File: src/rtl/sync_fifo_flags.sv
// Single-clock FIFO with occupancy count, almost-full/almost-empty thresholds,
// sticky overflow/underflow flags, synchronous flush and optional first-word-fall-through.
module sync_fifo_flags #(
    parameter int DATA_WIDTH    = 4,
    parameter int ADDRESS_WIDTH = 3,
    parameter int ALMOST_FULL   = 6,
    parameter int ALMOST_EMPTY  = 1,
    parameter bit FWFT          = 1'b0
) (
    input  logic                     clk,
    input  logic                     rst_n,
    input  logic                     flush,
    input  logic                     clear_errors,
    input  logic                     write_increment,
    input  logic [DATA_WIDTH-1:0]    write_data,
    input  logic                     read_increment,
    output logic [DATA_WIDTH-1:0]    read_data,
    output logic                     read_valid,
    output logic [ADDRESS_WIDTH:0]   count,
    output logic                     full,
    output logic                     empty,
    output logic                     almost_full,
    output logic                     almost_empty,
    output logic                     overflow,
    output logic                     underflow
);

    localparam int DEPTH = 1 << ADDRESS_WIDTH;
    localparam int CNT_W = ADDRESS_WIDTH + 1;
    localparam logic [CNT_W-1:0] DEPTH_CNT = CNT_W'(DEPTH);
    localparam logic [CNT_W-1:0] AF_CNT    = CNT_W'(ALMOST_FULL);
    localparam logic [CNT_W-1:0] AE_CNT    = CNT_W'(ALMOST_EMPTY);
    localparam logic [CNT_W-1:0] ONE_CNT   = CNT_W'(1);

    logic [DATA_WIDTH-1:0]    mem [DEPTH];

    logic [ADDRESS_WIDTH-1:0] wr_ptr_reg, wr_ptr_next;
    logic [ADDRESS_WIDTH-1:0] rd_ptr_reg, rd_ptr_next;
    logic [CNT_W-1:0]         count_reg, count_next;
    logic                     overflow_reg, overflow_next;
    logic                     underflow_reg, underflow_next;

    logic full_flag;
    logic empty_flag;
    logic push_accept;
    logic pop_accept;

    // Flags decode the registered count, so they follow an update by one cycle.
    assign full_flag  = (count_reg == DEPTH_CNT);
    assign empty_flag = (count_reg == '0);

    assign push_accept = write_increment && !full_flag  && !flush;
    assign pop_accept  = read_increment  && !empty_flag && !flush;

    always_comb begin
        wr_ptr_next    = wr_ptr_reg;
        rd_ptr_next    = rd_ptr_reg;
        count_next     = count_reg;
        overflow_next  = overflow_reg;
        underflow_next = underflow_reg;

        if (clear_errors) begin
            overflow_next  = 1'b0;
            underflow_next = 1'b0;
        end

        if (flush) begin
            wr_ptr_next = '0;
            rd_ptr_next = '0;
            count_next  = '0;
        end else begin
            // A dropped request sets its flag even when clear_errors is high.
            if (write_increment && full_flag) begin
                overflow_next = 1'b1;
            end
            if (read_increment && empty_flag) begin
                underflow_next = 1'b1;
            end
            if (push_accept) begin
                wr_ptr_next = wr_ptr_reg + 1'b1;
            end
            if (pop_accept) begin
                rd_ptr_next = rd_ptr_reg + 1'b1;
            end
            case ({push_accept, pop_accept})
                2'b10:   count_next = count_reg + ONE_CNT;
                2'b01:   count_next = count_reg - ONE_CNT;
                default: count_next = count_reg;
            endcase
        end
    end

    always_ff @(posedge clk or negedge rst_n) begin
        if (!rst_n) begin
            wr_ptr_reg    <= '0;
            rd_ptr_reg    <= '0;
            count_reg     <= '0;
            overflow_reg  <= 1'b0;
            underflow_reg <= 1'b0;
        end else begin
            wr_ptr_reg    <= wr_ptr_next;
            rd_ptr_reg    <= rd_ptr_next;
            count_reg     <= count_next;
            overflow_reg  <= overflow_next;
            underflow_reg <= underflow_next;
        end
    end

    // Storage carries no reset so it can map onto block or distributed RAM.
    always_ff @(posedge clk) begin
        if (push_accept) begin
            mem[wr_ptr_reg] <= write_data;
        end
    end

    generate
        if (FWFT == 1'b0) begin : g_registered_read
            logic [DATA_WIDTH-1:0] read_data_reg;
            logic                  read_valid_reg;

            always_ff @(posedge clk or negedge rst_n) begin
                if (!rst_n) begin
                    read_data_reg  <= '0;
                    read_valid_reg <= 1'b0;
                end else begin
                    read_valid_reg <= pop_accept;
                    if (pop_accept) begin
                        read_data_reg <= mem[rd_ptr_reg];
                    end
                end
            end

            assign read_data  = read_data_reg;
            assign read_valid = read_valid_reg;
        end else begin : g_fwft_read
            // The head entry is presented directly; zero while nothing is stored.
            assign read_data  = empty_flag ? '0 : mem[rd_ptr_reg];
            assign read_valid = !empty_flag;
        end
    endgenerate

    assign count        = count_reg;
    assign full         = full_flag;
    assign empty        = empty_flag;
    assign almost_full  = (count_reg >= AF_CNT);
    assign almost_empty = (count_reg <= AE_CNT);
    assign overflow     = overflow_reg;
    assign underflow    = underflow_reg;

endmodule

File: config.mk
export PLATFORM = asap7
export DESIGN_NAME = sync_fifo_flags
export DESIGN_NICKNAME = d
export VERILOG_FILES = /design/src/rtl/sync_fifo_flags.sv
export SDC_FILE = /design/constraint.sdc
export NUM_CORES = 1
export LEC_CHECK = 0
export BUFFER_PORTS_ARGS = -buffer_cell BUFx2_ASAP7_75t_R
export CAP_MARGIN = 10
export CORE_MARGIN = 0.5
export CORE_UTILIZATION = 35
export CORNER = TC
export CTS_CLUSTER_SIZE = 30
export DETAILED_ROUTE_END_ITERATION = 10
export GPL_ROUTABILITY_DRIVEN = 0
export PLACE_DENSITY = 0.65
export SLEW_MARGIN = 20
export SYNTH_ARGS = -nofsm -noshare
export SYNTH_HDL_FRONTEND = slang
export SYNTH_SLANG_ARGS = --single-unit
File: constraint.sdc
# times in ps, capacitances in fF
create_clock -name clk -period 365 [get_ports clk]
set_input_delay 73 -clock clk [delete_from_list [all_inputs] [get_ports clk]]
set_output_delay 73 -clock clk [all_outputs]
set_load 5 [all_outputs]
## Word-level counts from Yosys, hierarchy flattened

Memory sizes are Yosys's and may differ from the RTL's. A register that Yosys moved wholly into a read port is not among the register bits.
Cells that the tools add are included.

- Flip-flop bits (word level): 13
- Latch bits: 0
- Memory bits (writable): 32
- Bits in read-only memories: 0
- Bits of input ports: 10
- Output and inout port bits: 15
- Logic and storage cells: 44
- Memories kept: 1

- Add/subtract/negate cells: 4
- $mul: 0
- Div/mod/pow operators: 0
- Order comparisons: 2
- Equal/unequal tests: 3
- Shifts and indexed selects: 0
- Multiplexer cells: 14
- Bitwise gates (word level): 0
- Reductions and logical operators: 14

Memory list:

| name | depth | width | rd ports | clocked after Yosys merged registers in | write ports | RTL line | RTL |
|---|---|---|---|---|---|---|---|
| mem | 8 | 4 | 1 | 1 | 1 | 35 | `logic [DATA_WIDTH-1:0] mem [DEPTH];` |

Operators by type and width:

| operator | number |
|---|---|
| $mux 3 | 4 |
| $mux 1 | 8 |
| $pmux 4 s2 | 1 |
| $add 3x1->3 const B | 2 |
| $logic_and 1x1->1 | 6 |
| $add 4x1->4 const B | 1 |
| $eq 4x4->1 const B | 1 |
| $ge 4x3->1 const B | 1 |
| $le 4x1->1 const B | 1 |
| $logic_not 1->1 | 4 |
| $logic_not 4->1 | 1 |
| $mux 4 | 1 |
| $reduce_bool 2->1 | 2 |
| $sub 4x1->4 const B | 1 |
| $reduce_bool 3->1 | 1 |
| $eq 2x1->1 const B | 1 |
| $eq 2x2->1 const B | 1 |

## Longest topological paths before layout

Gate-level depths: netlist of the first run.

- Depth in word-level cells: 7
- Mapped depth: 9

## Worst setup path before layout of the first run

No wires, ideal clock.

- Path kind: in2reg
- From: in flush
- To: reg count_reg[1] (netlist: count[1])
- Library setup time: 27.9 ps
- Data arrival time: 264.2 ps
- Setup slack: 72.9 ps
- Stages on the path: 7
- Buffers on the path: 2
- Cells stage by stage: BUFx3 -> INVx2 -> OA211x2 -> BUFx3 -> OR3x1 -> OA211x2 -> OAI22x1

- Word-level cells in the longest chain between the ends: 5
- Elaborated cells on any way between the ends: 8
- Those cells by class: 2 x eq/ne; 2 x mux; 4 x reduce/logical

RTL lines:

| what | RTL line | RTL |
|---|---|---|
| from (decl) | 12 | `input logic flush,` |
| $logic_not 1->1 | 52, 53 |  |
| $logic_and 1x1->1 (on tied branches) | 53, 52 |  |
| $eq 2x1->1 or $eq 2x2->1 (tied branches) | 85 | `case ({push_accept, pop_accept})` |
| $pmux 4 s2 | 85 |  |
| $mux 4 | 67 | `if (flush) begin` |
| to (signal assigned) | 103 | `count_reg <= count_next;` |
| to (decl) | 39 | `logic [CNT_W-1:0] count_reg, count_next;` |

Several ways; a longest one is shown, not always the timed one.
A chain may end at the register's enable or synchronous reset.

## Worst setup path after layout of the first run

- From: reg count_reg[3] (netlist: count[3])
- To: out full

- Word-level cells in the longest chain between the ends: 1

RTL lines:

| what | RTL line | RTL |
|---|---|---|
| $eq 4x4->1 | 49 | `assign full_flag = (count_reg == DEPTH_CNT);` |
| to (decl) | 20 | `output logic full,` |

Every way passes these cells.

==> impl_metrics.csv, run 1 <==
group,metric,value,unit
critical_path,cp-end-kind,"primary output",
sta,finalCritPeriodShare,90.4,%
synth,synth_ff_type,"DFFHQNx1",
floorplan,die-area,127,µm²
sta,finalHoldViolations,0,
cells_and_area,final_nets,324,
critical_path,r2r_cells,6,
global_route,grt_pass1_vias,2131,
critical_path,worst-path-max-fanout,6,
critical_path,cp.buffers_inverters,3,
synth,synth_top_area_share,25.3,%
global_route,grt_use_m3,11.3,%
critical_path,path_cells,"INVx1, NAND2x1, INVx1, BUFx2",
floorplan,core_area,102,µm²
floorplan,die_w,11.3,µm
critical_path,start_kind,"register",
cells_and_area,register_area,15.8,µm²
power,cell_internal_pwr,293,µW
critical_path,cp.arrival,257,ps
global_route,grt_pass1_wl,1.02,mm
cells_and_area,fillCellCount,514,
clock_network,postCtsSetupBuffers,0,
sta,finalSetupViolations,0,
critical_path,timing.rr.end,"count[2]$_DFFE_PN0P_",
critical_path,endpoint,"full",
hold_path,hold_path_class,"primary input to async pin",
placement,post-place-cells,381,
global_route,grt_overflow,0,
floorplan,rows,37,
cells_and_area,drive_above_1_share,31.7,%
cells_and_area,antenna_cells,0,
global_route,grtUsagem4,1.55,%
synth,synthDistinctLibCells,32,
placement,place_ws,52.0,ps
clock_network,holdBufCountCts,0,
detailed_routing,drtIter0Drc,63,
global_route,m2_usage,17.0,%
critical_path,reg2reg_slack,47,ps
power,switchingPower,150,µW
power,pwr-share-clk,16.3,%
synth,syn_inst,283,
detailed_routing,vias_per_cell,6.29,
floorplan,die_h,11.3,µm
global_route,grt_max_degree,35,
synth,synthTopCellsByArea,"DFFHQNx1 25%, DFFASRHQNx1 17%, NAND2x1 12%",
sta,rsz0062_at_grt,"false",
cells_and_area,fin_area,40.6,µm²
clock_network,cts_resized,0,
critical_path,critPathTopFamily,"flip-flops",
synth,seq_area_frac_synth,42.7,%
floorplan,start_util,36.2,%
sta,skew,6.74,ps
synth,postSynth.asyncResetShare,34.7,%
clock_network,clock_latency,58,ps
sta,slew_headroom,66.3,%
clock_network,cts_tree,"done",
sta,setup_tns,0,ps
sta,maxSlewViolCount,0,
critical_path,cp_common_cell,"INVx1",
detailed_routing,vias,2445,
detailed_routing,routedWlPerCell,1.61,µm
power,p_seq_share,48.5,%
detailed_routing,drcViolationCount,0,
detailed_routing,routed_wl,625,µm
critical_path,cpMaxStageDelayCell,"DFFASRHQNx1",
cells_and_area,finalNonFillerCells,389,
critical_path,required,292,ps
critical_path,r2r_start,"count[3]$_DFFE_PN0P_",
sta,holdWs,15.1,ps
synth,synth.cell_area,36.9,µm²
clock_network,clock_sinks,49,
placement,port_buffers,24,
sta,fmax,3030,MHz
detailed_routing,first_pass_iters,3,
power,p_sw_share,33.9,%
cells_and_area,syn2layout_area_growth,9.99,%
critical_path,critPathMaxStageDelay,86,ps
cells_and_area,largest_reg_flops,32,
clock_network,cts_htree_levels,2,
clock_network,cts.reportedPaths.clkPinSlew,46,ps
synth,yosysTopAreaCell,"DFFHQNx1",
clock_network,cts_buffers,5,
flow_run,maxCapViolations,0,
placement,dpl.hpwl,452,µm
synth,synth_most_common_cell,"NAND2x1",
clock_network,cts_root_buf,"BUFx2",
placement,dpl-instance-area,40.0,µm²
power,irDropWorstVdd,3350,µV
power,power_density,10900,mW/mm²
clock_network,clk_path_buf_depth,2,
synth,ys_warn_count,1,
detailed_routing,ant_nets,0,
sta,fin_ws,35.1,ps
sta,min_period,330,ps
critical_path,crit_cells,4,
cells_and_area,multiInputGateArea,17.4,µm²
synth,postSynthAreaPerCell,0.130,µm²
floorplan,ioPinCount,25,
run_status,status,"completed",
synth,synth-seq-cells,49,
critical_path,crit_type,"register to primary output",
global_route,grt_usage,6.26,%
critical_path,crit_start,"count[3]$_DFFE_PN0P_",
global_route,busiest_layer,"M2",
power,p_leak,31.8,nW
synth,synth_commonest_cells,"49 x NAND2x1, 36 x INVx1, 32 x DFFHQNx1, 31 x OA21x2, 18 x OA211x2",
sta,worst_slew_pin_slew,108,ps
power,combPwrFrac,35.2,%
## how the worst min path moves through the flow
stage,endpoint,cells past startpoint
2_1_floorplan,count[0]$_DFFE_PN0P_,0
3_3_place_gp,mem[7][3]$_DFFE_PP_,2
3_5_place_dp,mem[7][0]$_DFFE_PP_,2
4_1_cts,read_data[1]$_DFFE_PN0P_,1
5_1_grt,rd_ptr_reg[1]$_DFFE_PN0P_,1
6_report,rd_ptr_reg[1]$_DFFE_PN0P_,1
## routing by layer
layer | part of all wire, % | routed length (µm)
M2 | 45 | 282
M3 | 45 | 282
M4 | 8.6 | 54
M5 | 0.80 | 5
M6 | 0 | 0
M7 | 0 | 0
## power groups by stage
stage	combinational, mW	sequential (mW)	clock (mW)
6_report	0.156	0.215	0.0720
5_1_grt	0.164	0.218	0.0783
3_5_place_dp	0.156	0.222	0
2_1_floorplan	0.134	0.220	0
4_1_cts	0.156	0.215	0.0738
3_3_place_gp	0.156	0.222	0
## stage by stage
step	total power [mW]	utilization (%)
2_1_floorplan	0.354	-
3_3_place_gp	0.377	39.2
3_5_place_dp	0.378	39.2
4_1_cts	0.445	39.8
5_1_grt	0.460	39.8
6_report	0.443	39.8
## kinds of logic after synthesis
kind of cell | Yosys count | share of synthesized area, %
AOI/OAI and AO/OA | 75 | 22.0
xor gates and xnor gates | 4 | 1.74
buffers and inverters | 59 | 10.1
DFF | 49 | 42.7
other | 1 | 0.118
and+or+nand+nor | 95 | 23.3
## final cells by class
cell class                      instances  area share, %
Timing Repair Buffer                   29           5.38
Inverter                               38           4.38
Sequential cell                        49           38.8
Tap cell                               74           5.31
Multi-Input combinational cell        174           42.7
Clock inverter                          2          0.431
Tie cell                               17           1.83
Clock buffer                            6           1.08
## cell usage in the layout, fill, tap and decap left out, types with 3 or more instances in the layout
cell type	Yosys	final
NAND2x1	49	49
INVx1	36	36
DFFHQNx1	32	32
OA21x2	31	31
BUFx2	15	30
OA211x2	18	18
DFFASRHQNx1	17	17
TIEHIx1	1	17
OR3x1	15	15
AO21x1	13	13
AND3x1	10	10
OR4x1	8	8
BUFx3	2	5
XNOR2x2	4	4
NOR2x1	4	4
AND4x1	3	3
OAI21x1	3	3
OAI22x1	3	3
Power figures use the tool's default switching activity.
==> run 2, diff against run 1 <==
CTS_BUF_LIST = BUFx16f_ASAP7_75t_R   (was unset)
MAX_ROUTING_LAYER = M5   (was unset)
clock period = 420 ps   (was 365 ps; I/O delays follow)
==> run 2 against run 1 <==
Effect of this change:
- sequential power decreased by 11%
- die area unchanged
- clock power up 94%
- via count grew 1.2%
- critical path depth is 2 higher
- first-iteration DRC count up 40%
==> impl_metrics.csv, run 2 (synthesized netlist as in run 1, its figures left out) <==
group,metric,value,unit
clock_network,holdBufCountCts,0,
detailed_routing,routed_wl,616,µm
global_route,grt_usage,8.05,%
cells_and_area,final_common_cell,"NAND2x1",
sta,rsz0062_at_grt,"false",
critical_path,required,444,ps
sta,holdWs,52.4,ps
power,irDropWorstVdd,4750,µV
cells_and_area,finalNonFillerCells,387,
sta,fmax,3080,MHz
critical_path,crit_type,"register to register",
clock_network,cts_tree,"done",
global_route,grt_pass1_wl,1.01,mm
clock_network,clock_sinks,49,
global_route,grt_max_degree,35,
sta,finalCritPeriodShare,77.3,%
power,p_leak,33.6,nW
flow_run,maxCapViolations,0,
clock_network,cts_resized,0,
cells_and_area,largest_reg_flops,32,
critical_path,worst-path-max-fanout,15,
placement,dpl-instance-area,39.8,µm²
global_route,grt_overflow,0,
cells_and_area,final_nets,322,
critical_path,cp.arrival,349,ps
floorplan,ioPinCount,25,
sta,fin_ws,95.5,ps
floorplan,die-area,127,µm²
sta,slew_headroom,65.7,%
cells_and_area,syn2layout_area_growth,12.8,%
sta,worst_slew_pin_slew,110,ps
detailed_routing,routedWlPerCell,1.59,µm
clock_network,cts_htree_levels,2,
floorplan,rows,37,
sta,skew,3.25,ps
cells_and_area,antenna_cells,0,
floorplan,core_area,102,µm²
detailed_routing,first_pass_iters,4,
floorplan,die_w,11.3,µm
power,power,464,µW
placement,post-place-cells,379,
detailed_routing,vias_per_cell,6.39,
cells_and_area,drive_above_1_share,31.0,%
clock_network,clk_path_buf_depth,2,
floorplan,start_util,36.2,%
detailed_routing,ant_nets,0,
sta,finalSetupViolations,0,
sta,min_period,324,ps
clock_network,clock_latency,42,ps
critical_path,cp-end-kind,"register",
critical_path,start_kind,"register",
sta,setup_tns,0,ps
sta,finalHoldViolations,0,
floorplan,die_h,11.3,µm
detailed_routing,drcViolationCount,0,
placement,dpl.hpwl,437,µm
placement,place_ws,98.4,ps
sta,maxSlewViolCount,0,
clock_network,postCtsSetupBuffers,0,
clock_network,cts.reportedPaths.clkPinSlew,12,ps
global_route,grt_pass1_vias,2169,
cells_and_area,fin_area,41.7,µm²
hold_path,hold_path_class,"primary input to async pin",
clock_network,cts_root_buf,"BUFx16f",
clock_network,cts_buffers,5,
placement,port_buffers,24,
cells_and_area,fillCellCount,488,
detailed_routing,vias,2474,
run_status,status,"completed",
detailed_routing,drtIter0Drc,88,
power,power_density,11100,mW/mm²
cells_and_area,mostFrequentLayoutCells,"49 x NAND2x1, 37 x INVx1, 32 x DFFHQNx1",
cells_and_area,post-route-util,40.9,%
[run 2: area by class of cell]
class / count / area [µm²] / area share [%]
Clock buffer: 5 / 1.60 / 3.85
Clock inverter: 3 / 0.219 / 0.525
Inverter: 38 / 1.78 / 4.27
Multi-Input combinational cell: 174 / 17.4 / 41.7
Sequential cell: 49 / 15.8 / 37.9
Tap cell: 74 / 2.16 / 5.18
Tie cell: 17 / 0.744 / 1.79
Timing Repair Buffer: 27 / 2.01 / 4.83
[run 2: metal layers]
layer / global-route usage, % / up-vias / wire (µm)
M1: - / 986 / -
M3: 10.9 / 112 / 269
M6: - / 0 / 0
M7: - / - / 0
M2: 16.7 / 1366 / 293
M4: 1.55 / 10 / 45
M5: 1.34 / 0 / 8
[run 2: path summary, 6_finish.rpt]
check | to | slack, ps | cells past startpoint | from
min | read_data[0]$_DFFE_PN0P_ | 52 | 1 | rst_n
max in group asynchronous | wr_ptr_reg[0]$_DFFE_PN0P_ | 348 | 1 | rst_n
max | count[2]$_DFFE_PN0P_ | 96 | 6 | count[2]$_DFFE_PN0P_
min in group clk | mem[2][0]$_DFFE_PP_ | 66 | 2 | mem[2][0]$_DFFE_PP_
max reg2reg | count[2]$_DFFE_PN0P_ | 96 | 6 | count[2]$_DFFE_PN0P_
min reg2reg | mem[2][0]$_DFFE_PP_ | 66 | 2 | mem[2][0]$_DFFE_PP_
[run 2: where the power goes]
part	internal [mW]	switching [mW]	total, mW
Clock	0.0852	0.0549	0.140
Sequential	0.171	0.0197	0.191
Combinational	0.0684	0.0646	0.133
[run 2: worst max-delay path: stages (launching register included)]
cell	delay, ps
DFFASRHQNx1	86
AND4x2	47
OR3x1	61
INVx8	24
OR5x1	54
OAI21x1	10
AO21x2	21
==> run 3, diff against run 2 <==
clock period = 305 ps   (was 420 ps; I/O delays follow)
==> run 3 against run 2 <==
Effect of this change:
- design area increased by 2.0%
- first-iteration DRC count decreased by 56%
- global-route usage increased by 0.40 points
- flip-flop and latch count unchanged
- non-clock buffer count increased by 8
- core utilization increased by 0.83 points
- highest routed layer unchanged
==> impl_metrics.csv, run 3 (synthesized netlist as in run 1, its figures left out) <==
group,metric,value,unit
cells_and_area,fin_area,42.5,µm²
power,p_leak,35.3,nW
critical_path,timing.rr.end,"mem[0][2]$_DFFE_PP_",
sta,holdWs,28.9,ps
critical_path,crit_cells,5,
critical_path,crit_type,"register to primary output",
hold_path,hold_path_class,"primary input to async pin",
power,power,644,µW
cells_and_area,final_common_cell,"NAND2x1",
sta,fin_ws,16.2,ps
sta,finalCritPeriodShare,94.7,%
floorplan,rows,37,
sta,rsz0062_at_grt,"false",
cells_and_area,syn2layout_area_growth,15.1,%
critical_path,worst-path-max-fanout,10,
sta,finalHoldViolations,0,
clock_network,cts_htree_levels,2,
global_route,grt_pass1_wl,1.05,mm
placement,dpl.hpwl,465,µm
floorplan,die_w,11.3,µm
power,power_density,15200,mW/mm²
critical_path,path_cells,"BUFx6f, AND3x1, NAND2x1, INVx1, BUFx2",
critical_path,r2r_start,"count[1]$_DFFE_PN0P_",
detailed_routing,vias_per_cell,6.26,
flow_run,maxCapViolations,0,
critical_path,crit_start,"count[1]$_DFFE_PN0P_",
detailed_routing,drcViolationCount,0,
floorplan,die_h,11.3,µm
placement,dpl-instance-area,40.6,µm²
floorplan,start_util,36.2,%
critical_path,cp.buffers_inverters,3,
critical_path,critPathTopFamily,"buffers and inverters",
cells_and_area,mostFrequentLayoutCells,"49 x NAND2x1, 37 x INVx1, 32 x DFFHQNx1",
floorplan,core_area,102,µm²
global_route,grt_max_degree,35,
clock_network,holdBufCountCts,0,
cells_and_area,largest_reg_flops,32,
sta,fmax,3460,MHz
sta,finalSetupViolations,0,
clock_network,cts_buffers,5,
power,irDropWorstVdd,6540,µV
run_status,status,"completed",
sta,maxSlewViolCount,0,
cells_and_area,finalNonFillerCells,395,
critical_path,start_kind,"register",
critical_path,cpMaxStageDelayCell,"DFFASRHQNx1",
detailed_routing,first_pass_iters,3,
floorplan,die-area,127,µm²
cells_and_area,antenna_cells,0,
clock_network,cts_resized,1,
critical_path,r2r_cells,6,
sta,skew,2.53,ps
critical_path,endpoint,"full",
detailed_routing,ant_nets,0,
placement,post-place-cells,387,
detailed_routing,routed_wl,643,µm
detailed_routing,vias,2472,
clock_network,clk_path_buf_depth,2,
clock_network,cts.reportedPaths.clkPinSlew,12,ps
critical_path,cp.arrival,228,ps
clock_network,cts_root_buf,"BUFx16f",
cells_and_area,post-route-util,41.7,%
critical_path,reg2reg_slack,18,ps
global_route,grt_overflow,0,
clock_network,cts_tree,"done",
clock_network,clock_latency,41,ps
clock_network,clock_sinks,49,
placement,place_ws,0.328,ps
floorplan,ioPinCount,25,
sta,setup_tns,0,ps
global_route,grt_usage,8.45,%
detailed_routing,routedWlPerCell,1.63,µm
critical_path,critPathMaxStageDelay,66,ps
sta,slew_headroom,76.1,%
clock_network,postCtsSetupBuffers,0,
sta,min_period,289,ps
cells_and_area,drive_above_1_share,33.0,%
cells_and_area,final_nets,330,
global_route,grt_pass1_vias,2237,
critical_path,required,244,ps
sta,worst_slew_pin_slew,76.5,ps
placement,port_buffers,24,
detailed_routing,drtIter0Drc,39,
critical_path,cp-end-kind,"primary output",
-- run 3: cell count changes in the layout (fill, tap and decap cells not counted) --
| cell | before | now |
|---|---|---|
| OR3x1 | 15 | 14 |
| BUFx3 | 3 | 9 |
| OR3x2 | 0 | 1 |
| BUFx6f | 0 | 2 |
| INVx5 | 1 | 0 |
| INVx6 | 0 | 1 |
-- run 3: final cells by class --
cell class	instances	area (µm²)
Fill cell	531	59.5
Multi-Input combinational cell	174	17.4
Sequential cell	49	15.8
Timing Repair Buffer	35	2.83
Tap cell	74	2.16
Inverter	38	1.78
Clock buffer	5	1.60
Tie cell	17	0.744
Clock inverter	3	0.233
-- run 3: worst register-to-register path, delay by kind of cell, from the launching register on --
family / cells / stage delay [ps]
AOI/OAI and AO/OA: 2 / 79
and+or+nand+nor: 3 / 106
DFF: 1 / 68
buffers and inverters: 1 / 30
-- run 3: power by group --
group	total [mW]	switching (mW)	leakage (nW)	internal [mW]
registers	0.262	0.0261	9.73	0.236
logic	0.189	0.0913	22.8	0.0976
clock network	0.193	0.0755	2.81	0.118
-- run 3: worst min path at each step --
stage | depth (start not counted) | slack, ps | endpoint
3_5_place_dp | 2 | 65 | mem[3][1]$_DFFE_PP_
2_1_floorplan | 0 | 40 | count[0]$_DFFE_PN0P_
5_1_grt | 1 | 30 | rd_ptr_reg[0]$_DFFE_PN0P_
4_1_cts | 1 | 30 | read_data[0]$_DFFE_PN0P_
3_3_place_gp | 2 | 65 | mem[3][1]$_DFFE_PP_
6_report | 1 | 29 | read_data[0]$_DFFE_PN0P_
-- run 3: metal layers --
| metal | wire (µm) | global-route usage [%] | vias to the layer above | share of wire [%] |
|---|---|---|---|---|
| M1 | - | - | 1002 | - |
| M2 | 283 | 16.3 | 1355 | 44 |
| M3 | 298 | 12.4 | 104 | 46 |
| M4 | 53 | 1.81 | 11 | 8.2 |
| M5 | 8 | 1.27 | 0 | 1.2 |
| M6 | 0 | - | 0 | 0 |
| M7 | 0 | - | - | 0 |
